File: config.mk
export PLATFORM = ihp-sg13g2
export DESIGN_NAME = cyc_wbuf
export DESIGN_NICKNAME = d
export VERILOG_FILES = /design/src/rtl/cyc_wbuf.sv
export SDC_FILE = /design/constraint.sdc
export NUM_CORES = 1
export LEC_CHECK = 0
export ABC_CLOCK_PERIOD_IN_PS = 1800
export BUFFER_PORTS_ARGS = -buffer_cell sg13g2_buf_2
export CAP_MARGIN = 20
export CELL_PAD_IN_SITES_DETAIL_PLACEMENT = 0
export CELL_PAD_IN_SITES_GLOBAL_PLACEMENT = 2
export CORE_UTILIZATION = 40
export CTS_CLUSTER_SIZE = 5
export DETAILED_ROUTE_END_ITERATION = 10
export GPL_ROUTABILITY_DRIVEN = 0
export PLACE_DENSITY = 0.77
export SETUP_SLACK_MARGIN = 0.15
export SYNTH_ARGS = -nofsm -noshare
export SYNTH_HDL_FRONTEND = slang
export SYNTH_SLANG_ARGS = --single-unit
File: constraint.sdc
create_clock -name clk -period 1.8 [get_ports clk]
set_input_delay 0 -clock clk [delete_from_list [all_inputs] [get_ports clk]]
set_output_delay 0 -clock clk [all_outputs]
set_load 0.005 [all_outputs]
File: src/rtl/cyc_wbuf.sv
// cyc_wbuf: cyclic weight buffer for the depthwise-conv PE array.
//
// Loads one kernel of DEPTH tap words (NCH channels of DW bits packed per
// word) over a valid/ready handshake. It then replays the kernel cfg_rep
// times to the PE array, also under valid/ready backpressure.
//
// Optional feature: define CYC_WBUF_ERR_EN to add a sticky err[1:0] output.
//   err[0]: start seen while not FULL.
//   err[1]: i_valid seen while i_ready is low.
//
// Ports:
//   clk, rst           clock, asynchronous active-high reset
//   flush              synchronous clear to EMPTY (memory contents kept)
//   i_data/i_valid/i_ready   kernel load handshake
//   start, cfg_rep     begin replay of cfg_rep passes (sampled in FULL)
//   o_data/o_valid/o_ready   registered tap stream to the PE array
//   o_first, o_last    o_data is tap 0 / tap DEPTH-1 of a pass
//   o_done             one-cycle pulse after the final tap transfers
//   full, empty        status (full: kernel held; empty: EMPTY/LOAD)
module cyc_wbuf #(
  parameter int unsigned DW    = 8,
  parameter int unsigned NCH   = 4,
  parameter int unsigned DEPTH = 9,
  parameter int unsigned CNTW  = 16,
  localparam int unsigned W    = NCH * DW,
  localparam int unsigned AW   = $clog2(DEPTH)
) (
  input  logic            clk,
  input  logic            rst,
  input  logic            flush,
  input  logic [W-1:0]    i_data,
  input  logic            i_valid,
  output logic            i_ready,
  input  logic            start,
  input  logic [CNTW-1:0] cfg_rep,
  output logic [W-1:0]    o_data,
  output logic            o_valid,
  input  logic            o_ready,
  output logic            o_first,
  output logic            o_last,
  output logic            o_done,
  output logic            full,
  output logic            empty
`ifdef CYC_WBUF_ERR_EN
  ,
  output logic [1:0]      err
`endif
);

  localparam logic [1:0] StEmpty = 2'd0;
  localparam logic [1:0] StLoad  = 2'd1;
  localparam logic [1:0] StFull  = 2'd2;
  localparam logic [1:0] StPlay  = 2'd3;

  localparam logic [AW-1:0] LastIdx = AW'(DEPTH - 1);

  logic [1:0]      state_q, state_d;
  logic [AW-1:0]   wptr_q, wptr_d;
  logic [AW-1:0]   rptr_q, rptr_d;
  logic [CNTW-1:0] rep_left_q, rep_left_d;
  logic [W-1:0]    o_data_q, o_data_d;
  logic            o_valid_q, o_valid_d;
  logic            o_first_q, o_first_d;
  logic            o_last_q, o_last_d;
  logic            o_done_q, o_done_d;

  logic [W-1:0]    mem [DEPTH];

  logic            load_fire;
  logic            out_fire;

  assign i_ready   = (state_q == StEmpty) || (state_q == StLoad);
  assign empty     = i_ready;
  assign full      = (state_q == StFull);
  assign load_fire = i_valid && i_ready && !flush;
  assign out_fire  = o_valid_q && o_ready;

  assign o_data  = o_data_q;
  assign o_valid = o_valid_q;
  assign o_first = o_first_q;
  assign o_last  = o_last_q;
  assign o_done  = o_done_q;

  // Kernel storage; intentionally not reset. Replay only reads indices that
  // a completed load has written.
  always_ff @(posedge clk) begin
    if (load_fire) begin
      mem[wptr_q] <= i_data;
    end
  end

  always_comb begin
    state_d    = state_q;
    wptr_d     = wptr_q;
    rptr_d     = rptr_q;
    rep_left_d = rep_left_q;
    o_data_d   = o_data_q;
    o_valid_d  = o_valid_q;
    o_first_d  = o_first_q;
    o_last_d   = o_last_q;
    o_done_d   = 1'b0;

    if (flush) begin
      state_d    = StEmpty;
      wptr_d     = '0;
      rptr_d     = '0;
      rep_left_d = '0;
      o_valid_d  = 1'b0;
      o_first_d  = 1'b0;
      o_last_d   = 1'b0;
    end else begin
      case (state_q)
        StEmpty: begin
          if (i_valid) begin
            wptr_d  = AW'(1);
            state_d = StLoad;
          end
        end
        StLoad: begin
          if (i_valid) begin
            if (wptr_q == LastIdx) begin
              wptr_d  = '0;
              state_d = StFull;
            end else begin
              wptr_d = wptr_q + AW'(1);
            end
          end
        end
        StFull: begin
          if (start) begin
            if (cfg_rep != '0) begin
              state_d    = StPlay;
              rep_left_d = cfg_rep - CNTW'(1);
              rptr_d     = AW'(1);
              o_data_d   = mem[0];
              o_valid_d  = 1'b1;
              o_first_d  = 1'b1;
              o_last_d   = 1'b0;
            end else begin
              // Zero passes requested: complete immediately, emit nothing.
              state_d  = StEmpty;
              o_done_d = 1'b1;
            end
          end
        end
        StPlay: begin
          if (out_fire) begin
            if (o_last_q && (rep_left_q == '0)) begin
              state_d   = StEmpty;
              rptr_d    = '0;
              o_valid_d = 1'b0;
              o_first_d = 1'b0;
              o_last_d  = 1'b0;
              o_done_d  = 1'b1;
            end else begin
              // rptr always names the tap that follows the one on o_data.
              o_data_d  = mem[rptr_q];
              o_first_d = (rptr_q == '0);
              o_last_d  = (rptr_q == LastIdx);
              rptr_d    = (rptr_q == LastIdx) ? '0 : rptr_q + AW'(1);
              if (o_last_q) begin
                rep_left_d = rep_left_q - CNTW'(1);
              end
            end
          end
        end
        default: state_d = StEmpty;
      endcase
    end
  end

  always_ff @(posedge clk or posedge rst) begin
    if (rst) begin
      state_q    <= StEmpty;
      wptr_q     <= '0;
      rptr_q     <= '0;
      rep_left_q <= '0;
      o_data_q   <= '0;
      o_valid_q  <= 1'b0;
      o_first_q  <= 1'b0;
      o_last_q   <= 1'b0;
      o_done_q   <= 1'b0;
    end else begin
      state_q    <= state_d;
      wptr_q     <= wptr_d;
      rptr_q     <= rptr_d;
      rep_left_q <= rep_left_d;
      o_data_q   <= o_data_d;
      o_valid_q  <= o_valid_d;
      o_first_q  <= o_first_d;
      o_last_q   <= o_last_d;
      o_done_q   <= o_done_d;
    end
  end

`ifdef CYC_WBUF_ERR_EN
  logic [1:0] err_q, err_d;

  always_comb begin
    err_d = err_q;
    if (flush) begin
      err_d = '0;
    end else begin
      if (start && (state_q != StFull)) err_d[0] = 1'b1;
      if (i_valid && !i_ready)          err_d[1] = 1'b1;
    end
  end

  always_ff @(posedge clk or posedge rst) begin
    if (rst) begin
      err_q <= '0;
    end else begin
      err_q <= err_d;
    end
  end

  assign err = err_q;
`endif

endmodule

==> results of run 1 <==
==> sequential cells by signal, summed over array words and instances (netlist names) <==
name and count:
rep_left_q 16, o_data 32, o_first 1, mem 288
wptr_q 4, rptr_q 4, o_last 1, state_q 2
o_done 1, o_valid 1
==> placed cells by master (no fill, tap or decap), types with 15 or more instances in the layout <==
cell	netlist	layout
nand3_1	15	15
tiehi	1	288
nor2_1	33	33
a21oi_1	61	61
o21ai_1	64	64
buf_2	30	120
mux2_2	29	29
inv_1	18	18
buf_16	0	97
buf_1	83	147
nor3_1	64	61
dfrbpq_1	350	349
nand2_1	52	52
nor2b_1	38	37
dlygate4sd3_1	0	46
mux2_1	334	334
mux4_1	32	32
a221oi_1	37	37
buf_4	14	16
==> cell families after synthesis <==
kind of cell	Yosys count	synth area share, %
muxes	395	25.34
DFF	350	55.29
and+or+nand+nor	279	8.255
AOI/OAI and AO/OA	180	6.101
buffers and inverters	159	4.856
xor gates and xnor gates	3	0.1404
other	1	0.02340
==> worst max-delay path: cells and delay by family (launching register included) <==
family / cells / cell delay [ps]
buffers and inverters: 3 / 490
AO/OA/AOI/OAI: 3 / 350
flip-flops: 1 / 240
AND/OR/NAND/NOR: 3 / 350
==> per-layer routing <==
| metal | part of all wire (%) | track usage (%) | vias to the layer above |
|---|---|---|---|
| Metal1 | - | - | 6113 |
| Metal2 | 52 | 18.57 | 5350 |
| Metal3 | 47 | 13.48 | 95 |
| Metal4 | 0.99 | 0 | 0 |
| Metal5 | 0 | 0 | - |
==> power groups by stage <==
stage / logic, uW / clock network, uW / registers (uW)
4_1_cts: 3100 / 10900 / 13400
3_5_place_dp: 3030 / 0 / 13400
6_report: 3090 / 10800 / 13300
5_1_grt: 3400 / 11200 / 13500
2_1_floorplan: 2350 / 0 / 13200
3_3_place_gp: 2990 / 0 / 13400
==> repair_timing <==
item,in CTS,in global routing
hold buffers,46,0
setup buffers,0,5
gates resized for setup,0,16
hold endpoints to repair,67,0
endpoints found under the setup margin,0,45
==> per-stage QoR <==
stage          hold WS (ps)  instance area, um2  power [uW]  util, %  worst slack [ps]
3_5_place_dp          199.9               34150       16450    44.53             200.0
3_3_place_gp          196.0               34150       16390    44.53             196.1
4_1_cts               3.468               39300       27330    51.25             195.0
2_1_floorplan         111.4               33100       15530        -             491.7
5_1_grt               12.81               39460       28090    51.46             122.7
6_report              48.33               39460       27210    51.46             231.3
==> worst paths after layout <==
kind | slack (ps) | startpoint | end | cells after the start
setup / recovery | 230 | state_q[0] | rep_left_q[3] | 9
hold / removal | 50 | cfg_rep[1] | rep_left_q[1] | 5
setup reg to reg | 230 | state_q[0] | rep_left_q[3] | 9
hold reg to reg | 300 | o_first | o_first | 2
max in group asynchronous | 1030 | rst | o_data[3] | 4
min in group asynchronous | 220 | rst | o_data[30] | 2
==> layout make-up <==
type	count	area [um2]
multi-input combinational	857	12420
inverter	18	97.98
clock buffer	97	4400
timing repair buffer	336	3304
tie	288	2090
fill	4104	37230
sequential	350	17150
==> flow_summary_export.csv, run 1 <==
group,metric,value,unit
floorplanning,core,76690,um2
global_routing,grt_max_degree,17,
logic_synthesis,ys_top_cells_by_count,"dfrbpq_1, mux2_1, buf_1",
drt,wire_per_inst,30.55,um
critical_path,worstPathMaxFanout,8,
clocking,cts_tree,"done",
run_status,violations,"fanout limit",
pwr,swShare,17.70,%
clocking,clkTransAtPathRegs,20,ps
sta,finalMaxSlewViolations,0,
global_routing,grt_pass1_vias,12670,
floorplanning,start_util,40.44,%
critical_path,worstPathArrival,1760,ps
sta,rsz0062_at_grt,"true",
logic_synthesis,netlist_area,31010,um2
clocking,ctsRootBufferMaster,"buf_16",
logic_synthesis,synth_area_leaders,"dfrbpq_1, mux2_1, mux4_1",
placement,post-dp-hpwl,44140,um
logic_synthesis,synth_top_area_share,55.29,%
drt,ant_nets,0,
sta,worstMarginPinSlew,379.9,ps
critical_path,worstSetupPathType,"flip-flop to flip-flop",
global_routing,grt_pass1_wl,91200,um
logic_synthesis,syn_inst,1367,
drt,via_count,11560,
clocking,cts-buffers-inserted,87,
logic_synthesis,yosysUniqueCellTypes,39,
floorplanning,ioPinCount,93,
drt,wl_metal3,27840,um
floorplanning,die_w,313.5,um
clocking,clockBufferDepth,3,
drt,wl_metal4,591,um
run_status,status,"finished with violations",
logic_synthesis,syn_area_per_cell,22.69,um2
critical_path,crit_chain,"buf_1 -> and3_1 -> nor4_2 -> a21oi_2 -> buf_2 -> nand2b_2 -> buf_1 -> a221oi_1 -> a21oi_1",
critical_path,slowest_delay,240,ps
logic_synthesis,yosysMostFrequentCell,"dfrbpq_1",
logic_synthesis,yosys_warnings,1,
logic_synthesis,yosys.area.top_type,"dfrbpq_1",
global_routing,grt_remaining_overflow,0,
clocking,clock_latency,320,ps
critical_path,critPathSlowestCell,"dfrbpq_1",
drt,drc,0,
sta,max_slew_margin,84.85,%
hold_path,hold_path_class,"primary input to flip-flop",
global_routing,antenna_found_initial,0,
sta,hold_viol,0,
critical_path,endpoint_kind,"flip-flop",
drt,detail_route.iter0.violations,539,
run,cap_violations,0,
floorplanning,row_count,73,
logic_synthesis,synth-seq-cells,350,
sta,max_freq,637.5,MHz
drt,dr.pass1.iters,4,
pwr,power_frac_comb,11.4,%
sta,finalSetupViolCount,0,
placement,io_buffers,92,
logic_synthesis,seq_area_frac_synth,55.29,%
logic_synthesis,synth_ff_type,"dfrbpq_1",
finish,fin_nets,1992,
critical_path,path_common_cell,"buf_1",
finish,num_antenna_cells,0,
critical_path,required,1990,ps
drt,drt-total-wl,59460,um
pwr,vdd_drop_max,8368,uV
pwr,p_int,22390,uW
sta,timing.setup.tns,0,ps
drt,wl_metal2,31030,um
sta,period_share,87.15,%
finish,fin_cells,1946,
pwr,pwr-share-seq,49.0,%
finish,syn_to_final_growth,27.24,%
placement,dp_cells,1798,
global_routing,grt_use_total,7.902,%
pwr,p_leak,2.632,uW
sta,fin_skew,9.386,ps
sta,drv_fanout,1,
sta,min_period,1569,ps
floorplanning,dieArea,98250,um2
drt,drt-vias-per-instance,5.939,
clocking,htreeDepth,4,
pwr,p_per_area,689.6,nW/um2
finish,drive_above_1_share,15.31,%
critical_path,cp-start-kind,"flip-flop",
pwr,switchingPower,4816,uW
pwr,pwr-share-clk,39.6,%
floorplanning,fp.dieH,313.5,um
clocking,cts.sinks,350,
floorplanning,nWellTaps,0,
Note: power is estimated with default switching activity, not from simulation.
==> run 2, diff against run 1 <==
--- a/config.mk
+++ b/config.mk
@@ -14,7 +14,8 @@
 export CTS_CLUSTER_SIZE = 5
 export DETAILED_ROUTE_END_ITERATION = 10
 export GPL_ROUTABILITY_DRIVEN = 0
-export PLACE_DENSITY = 0.77
+export MAX_ROUTING_LAYER = Metal4
+export PLACE_DENSITY_LB_ADDON = 0.1
 export SETUP_SLACK_MARGIN = 0.15
 export SYNTH_ARGS = -nofsm -noshare
 export SYNTH_HDL_FRONTEND = slang
==> run 2 against run 1 <==
  * Global-route usage up 3.3 points
  * Clock skew down 1.8 ps
  * Core utilization up 0.14 points
  * Highest routed layer unchanged
  * Die area unchanged
  * Combinational power up 1%
  * Wire length up 1.7%
  * First-iteration DRC count down 25%
  * Count of clock-buffer cells in the layout unchanged
  * The flow still finishes with violations (fanout limit)
  * Via count down 0.50%
==> flow_summary_export.csv, run 2 (same netlist as run 1, synthesis figures left out) <==
group,metric,value,unit
sta,max_freq,648.1,MHz
drt,wl_metal4,466,um
global_routing,antenna_found_initial,0,
clocking,clkTransAtPathRegs,20,ps
pwr,pwr-share-seq,48.9,%
drt,drc,0,
hold_path,min_delay_path_depth,5,
sta,max_slew_margin,85.70,%
drt,wire_per_inst,30.79,um
drt,wl_metal3,28200,um
drt,wl_metal2,31810,um
drt,dr.pass1.iters,4,
global_routing,grt_use_total,11.18,%
critical_path,r2r_end,"o_data[12]",
critical_path,worstPathMaxFanout,8,
finish,drive_above_1_share,15.89,%
hold_path,hold_path_class,"primary input to flip-flop",
pwr,pwr-share-clk,39.6,%
pwr,p_int,22420,uW
floorplanning,row_count,73,
sta,worstMarginPinSlew,358.7,ps
finish,final_common_cell,"dfrbpq_1",
finish,num_antenna_cells,0,
run,cap_violations,0,
finish,fin_nets,2010,
floorplanning,ioPinCount,93,
clocking,cts_tree,"done",
placement,io_buffers,92,
drt,drt-vias-per-instance,5.855,
pwr,vdd_drop_max,14330,uV
placement,dp_slack,-9.247,ps
placement,post-dp-hpwl,45040,um
sta,finalSetupViolCount,0,
critical_path,reg2reg_from,"rptr_q[0]",
sta,setup_slack,256.9,ps
drt,via_count,11500,
critical_path,reg2reg_depth,8,
critical_path,critPathLaunch,"rptr_q[0]",
global_routing,grt_pass1_wl,93400,um
finish,largest_reg_flops,288,
floorplanning,start_util,40.44,%
run_status,violations,"fanout limit",
hold_path,min_to,"rep_left_q[1]",
sta,min_period,1543,ps
global_routing,grt_remaining_overflow,0,
global_routing,grt_max_degree,17,
hold_path,hp-start,"cfg_rep[1]",
sta,finalMaxSlewViolations,0,
clocking,cts.sinks,350,
pwr,swShare,17.76,%
clocking,htreeDepth,4,
finish,syn_to_final_growth,27.58,%
critical_path,required,2000,ps
clocking,ctsRootBufferMaster,"buf_16",
drt,ant_nets,0,
finish,layout_common_cells,"dfrbpq_1, mux2_1, tiehi",
clocking,clockBufferDepth,3,
floorplanning,die_w,313.5,um
clocking,clock_latency,320,ps
critical_path,r2r_slack,260,ps
critical_path,worstSetupPathType,"flip-flop to flip-flop",
sta,fin_skew,7.560,ps
floorplanning,dieArea,98250,um2
floorplanning,fp.dieH,313.5,um
critical_path,endpoint_kind,"flip-flop",
drt,detail_route.iter0.violations,405,
floorplanning,nWellTaps,0,
sta,period_share,85.73,%
sta,timing.setup.tns,0,ps
finish,top_register,"mem",
clocking,cts-buffers-inserted,87,
critical_path,cp-start-kind,"flip-flop",
drt,drt-total-wl,60470,um
pwr,power_frac_comb,11.5,%
floorplanning,core,76690,um2
pwr,p_per_area,689.0,nW/um2
sta,rsz0062_at_grt,"false",
critical_path,worstPathArrival,1740,ps
pwr,p_leak,2.635,uW
run_status,status,"finished with violations",
sta,hold_viol,0,
sta,drv_fanout,1,
pwr,switchingPower,4843,uW
global_routing,grt_pass1_vias,12880,
[run 2: cell types whose count changed in the layout (fill, tap and decap cells not counted), moves of 2 or more]
cell    previous run  this run
buf_2            120       146
buf_4             16         7
buf_8              7         9
nor3_1            61        63
nor3_2             6         4
[run 2: area by class of cell]
class                      instances  area [um2]
fill                            4071       37120
sequential                       350       17150
multi-input combinational        857       12390
clock buffer                      97        4400
timing repair buffer             354        3440
tie                              288        2090
inverter                          18       97.98
[run 2: power by group through the flow]
stage	sequential (uW)	clock, uW	combinational (uW)
2_1_floorplan	13200	0	2350
3_3_place_gp	13400	0	3060
3_5_place_dp	13400	0	3070
4_1_cts	13400	10900	3140
5_1_grt	13500	11200	3470
6_report	13300	10800	3130
[run 2: timing repair]
action,CTS,global route
pin swaps,0,6
setup buffers,0,18
hold endpoints to repair,56,0
resized for setup,1,17
setup endpoints to repair,22,101
hold buffers,45,0
[run 2: layer usage]
| layer | track usage (%) | vias to the layer above | share of wire (%) |
|---|---|---|---|
| Metal1 | - | 6156 | - |
| Metal5 | - | - | 0 |
| Metal2 | 19.03 | 5275 | 53 |
| Metal3 | 13.78 | 69 | 47 |
| Metal4 | 0.04748 | 0 | 0.77 |
[run 2: worst max path at each step]
stage                 endpoint  slack [ps]  depth (start not counted)
finish              o_data[12]         260                          8
global route         rptr_q[1]         150                         10
CTS                     o_last         160                          8
detailed placement   o_data[0]          -9                          7
global placement     o_data[0]           9                          7
floorplan           o_data[20]         490                          8
[run 2: stage by stage]
| step | cells | total power [uW] | utilization, % | instance area (um2) | hold slack, ps |
|---|---|---|---|---|---|
| 2_1_floorplan | 1654 | 15530 | - | 33100 | 111.4 |
| 3_3_place_gp | 1804 | 16480 | 44.54 | 34150 | 198.2 |
| 3_5_place_dp | 1804 | 16500 | 44.54 | 34150 | 198.2 |
| 4_1_cts | 1946 | 27400 | 51.24 | 39290 | 18.46 |
| 5_1_grt | 1964 | 28200 | 51.60 | 39570 | 32.03 |
| 6_report | 1964 | 27260 | 51.60 | 39570 | 59.04 |
[run 2: worst max-delay path: stages, from the launching register on]
cell      delay [ps]
dfrbpq_1         230
buf_4            190
buf_1            250
mux4_1           300
nor2b_1           60
nor3_1            50
a21oi_1          120
o21ai_1           80
mux2_2           140
==> run 3, diff against run 2 <==
--- a/config.mk
+++ b/config.mk
@@ -15,7 +15,7 @@
 export DETAILED_ROUTE_END_ITERATION = 10
 export GPL_ROUTABILITY_DRIVEN = 0
 export MAX_ROUTING_LAYER = Metal4
-export PLACE_DENSITY_LB_ADDON = 0.1
+export PLACE_DENSITY_LB_ADDON = 0.08
 export SETUP_SLACK_MARGIN = 0.15
 export SYNTH_ARGS = -nofsm -noshare
 export SYNTH_HDL_FRONTEND = slang
==> run 3 against run 2 <==
  * The run still ends with fanout limit unresolved
  * Count of clock-buffer cells in the layout unchanged
  * Sequential power is essentially flat
  * Critical path depth is 1 higher
  * Sequential share of layout area is 0.13 points higher
  * Non-clock buffer count fell by 13
  * Largest cell class unchanged
==> flow_summary_export.csv, run 3 (same netlist as run 1, synthesis figures left out) <==
group,metric,value,unit
run_status,status,"finished with violations",
finish,largest_reg_flops,288,
floorplanning,ioPinCount,93,
critical_path,reg2reg_depth,9,
drt,dr.pass1.iters,6,
finish,syn_to_final_growth,27.23,%
sta,min_period,1559,ps
sta,max_freq,641.3,MHz
finish,fin_util,51.45,%
sta,period_share,86.63,%
clocking,clkTransAtPathRegs,20,ps
finish,layout_common_cells,"dfrbpq_1, mux2_1, tiehi",
drt,drt-vias-per-instance,5.884,
global_routing,grt_remaining_overflow,0,
clocking,clockBufferDepth,3,
floorplanning,die_w,313.5,um
floorplanning,core,76690,um2
hold_path,hp-start,"cfg_rep[9]",
sta,max_slew_margin,84.29,%
sta,fin_skew,5.473,ps
clocking,cts_tree,"done",
critical_path,endpoint_kind,"flip-flop",
drt,wire_per_inst,31.41,um
critical_path,cp-start-kind,"flip-flop",
sta,worstMarginPinSlew,393.8,ps
floorplanning,start_util,40.44,%
drt,via_count,11480,
sta,timing.setup.tns,0,ps
sta,drv_fanout,1,
clocking,clock_latency,320,ps
clocking,htreeDepth,4,
hold_path,min_delay_path_depth,5,
critical_path,required,1990,ps
critical_path,r2r_end,"o_data[1]",
pwr,vdd_drop_max,10250,uV
critical_path,reg2reg_from,"state_q[0]",
drt,detail_route.iter0.violations,422,
hold_path,hold_path_class,"primary input to flip-flop",
critical_path,r2r_slack,240,ps
global_routing,antenna_found_initial,0,
drt,drt-total-wl,61280,um
finish,regArea,17150,um2
critical_path,worstSetupPathType,"flip-flop to flip-flop",
sta,finalMaxSlewViolations,0,
placement,io_buffers,92,
global_routing,grt_pass1_vias,13050,
sta,hold_viol,0,
floorplanning,dieArea,98250,um2
sta,rsz0062_at_grt,"true",
clocking,ctsRootBufferMaster,"buf_16",
finish,multi_input_area,12380,um2
pwr,p_leak,2.624,uW
global_routing,grt_pass1_wl,94630,um
run_status,violations,"fanout limit",
critical_path,worstPathMaxFanout,8,
critical_path,worstPathArrival,1750,ps
drt,ant_nets,0,
floorplanning,row_count,73,
global_routing,grt_use_total,11.40,%
clocking,cts-buffers-inserted,87,
floorplanning,nWellTaps,0,
finish,drive_above_1_share,15.43,%
clocking,cts.sinks,350,
run,cap_violations,0,
pwr,p_per_area,692.2,nW/um2
global_routing,grt_max_degree,17,
drt,drc,0,
finish,final_common_cell,"dfrbpq_1",
finish,num_antenna_cells,0,
finish,top_register,"mem",
sta,finalSetupViolCount,0,
hold_path,min_to,"rep_left_q[10]",
floorplanning,fp.dieH,313.5,um
finish,fin_nets,1997,
finish,fillerInstances,4147,
placement,post-dp-hpwl,45050,um
-- run 3: stage by stage --
| stage | setup WS, ps | cell area [um2] | std cells | hold WS, ps | power, uW |
|---|---|---|---|---|---|
| 2_1_floorplan | 491.7 | 33100 | 1654 | 111.4 | 15530 |
| 3_3_place_gp | 139.9 | 34120 | 1802 | 196.2 | 16500 |
| 3_5_place_dp | 109.6 | 34120 | 1802 | 198.9 | 16540 |
| 4_1_cts | 152.8 | 39280 | 1945 | 14.18 | 27440 |
| 5_1_grt | 148.0 | 39460 | 1951 | 43.22 | 28250 |
| 6_report | 240.7 | 39460 | 1951 | 58.17 | 27310 |
-- run 3: area by class of cell --
| class | instances | area share (%) |
|---|---|---|
| multi-input cells | 857 | 31.38 |
| tie cells | 288 | 5.297 |
| inverters | 18 | 0.2483 |
| clock buffers | 97 | 11.15 |
| flip-flops and latches | 350 | 43.46 |
| repair buffers | 341 | 8.461 |
-- run 3: what timing repair did --
| item | in CTS | in global routing |
|---|---|---|
| pin swaps | 0 | 4 |
| setup endpoints to repair | 1 | 144 |
| setup buffers | 0 | 6 |
| hold buffers | 46 | 0 |
| gates resized for setup | 1 | 23 |
| hold endpoints to repair | 54 | 0 |
-- run 3: worst max-delay path by stage --
stage / start / end / slack [ps]
after floorplan: rep_left_q[3] / o_data[20] / 490
after global placement: rptr_q[2] / o_data[12] / 140
after detailed placement: state_q[0] / o_data[12] / 110
after CTS: state_q[1] / mem[6][28] / 150
after global routing: state_q[1] / mem[0][7] / 150
final: state_q[0] / o_data[1] / 240
-- run 3: critical path, stage by stage, from the launching register on --
cell,delay [ps]
dfrbpq_2,230
buf_1,140
and3_1,130
nor4_1,60
a21oi_2,130
nand2b_2,100
a21oi_2,110
buf_8,140
buf_2,180
mux2_2,210
-- run 3: routing by layer --
metal   part of all wire, %  wire (um)  track usage, %  up-vias
Metal1                    -          -               -     6141
Metal2                   53      32780           19.34     5287
Metal3                   46      28310           14.14       52
Metal4                 0.32        196               0        0
Metal5                    0          0               -        -
-- run 3: report_power, final --
group          internal, uW  switching (uW)
Clock                  7790            3010
Sequential            12700             590
Combinational          1860            1300
Total                 22400            4900
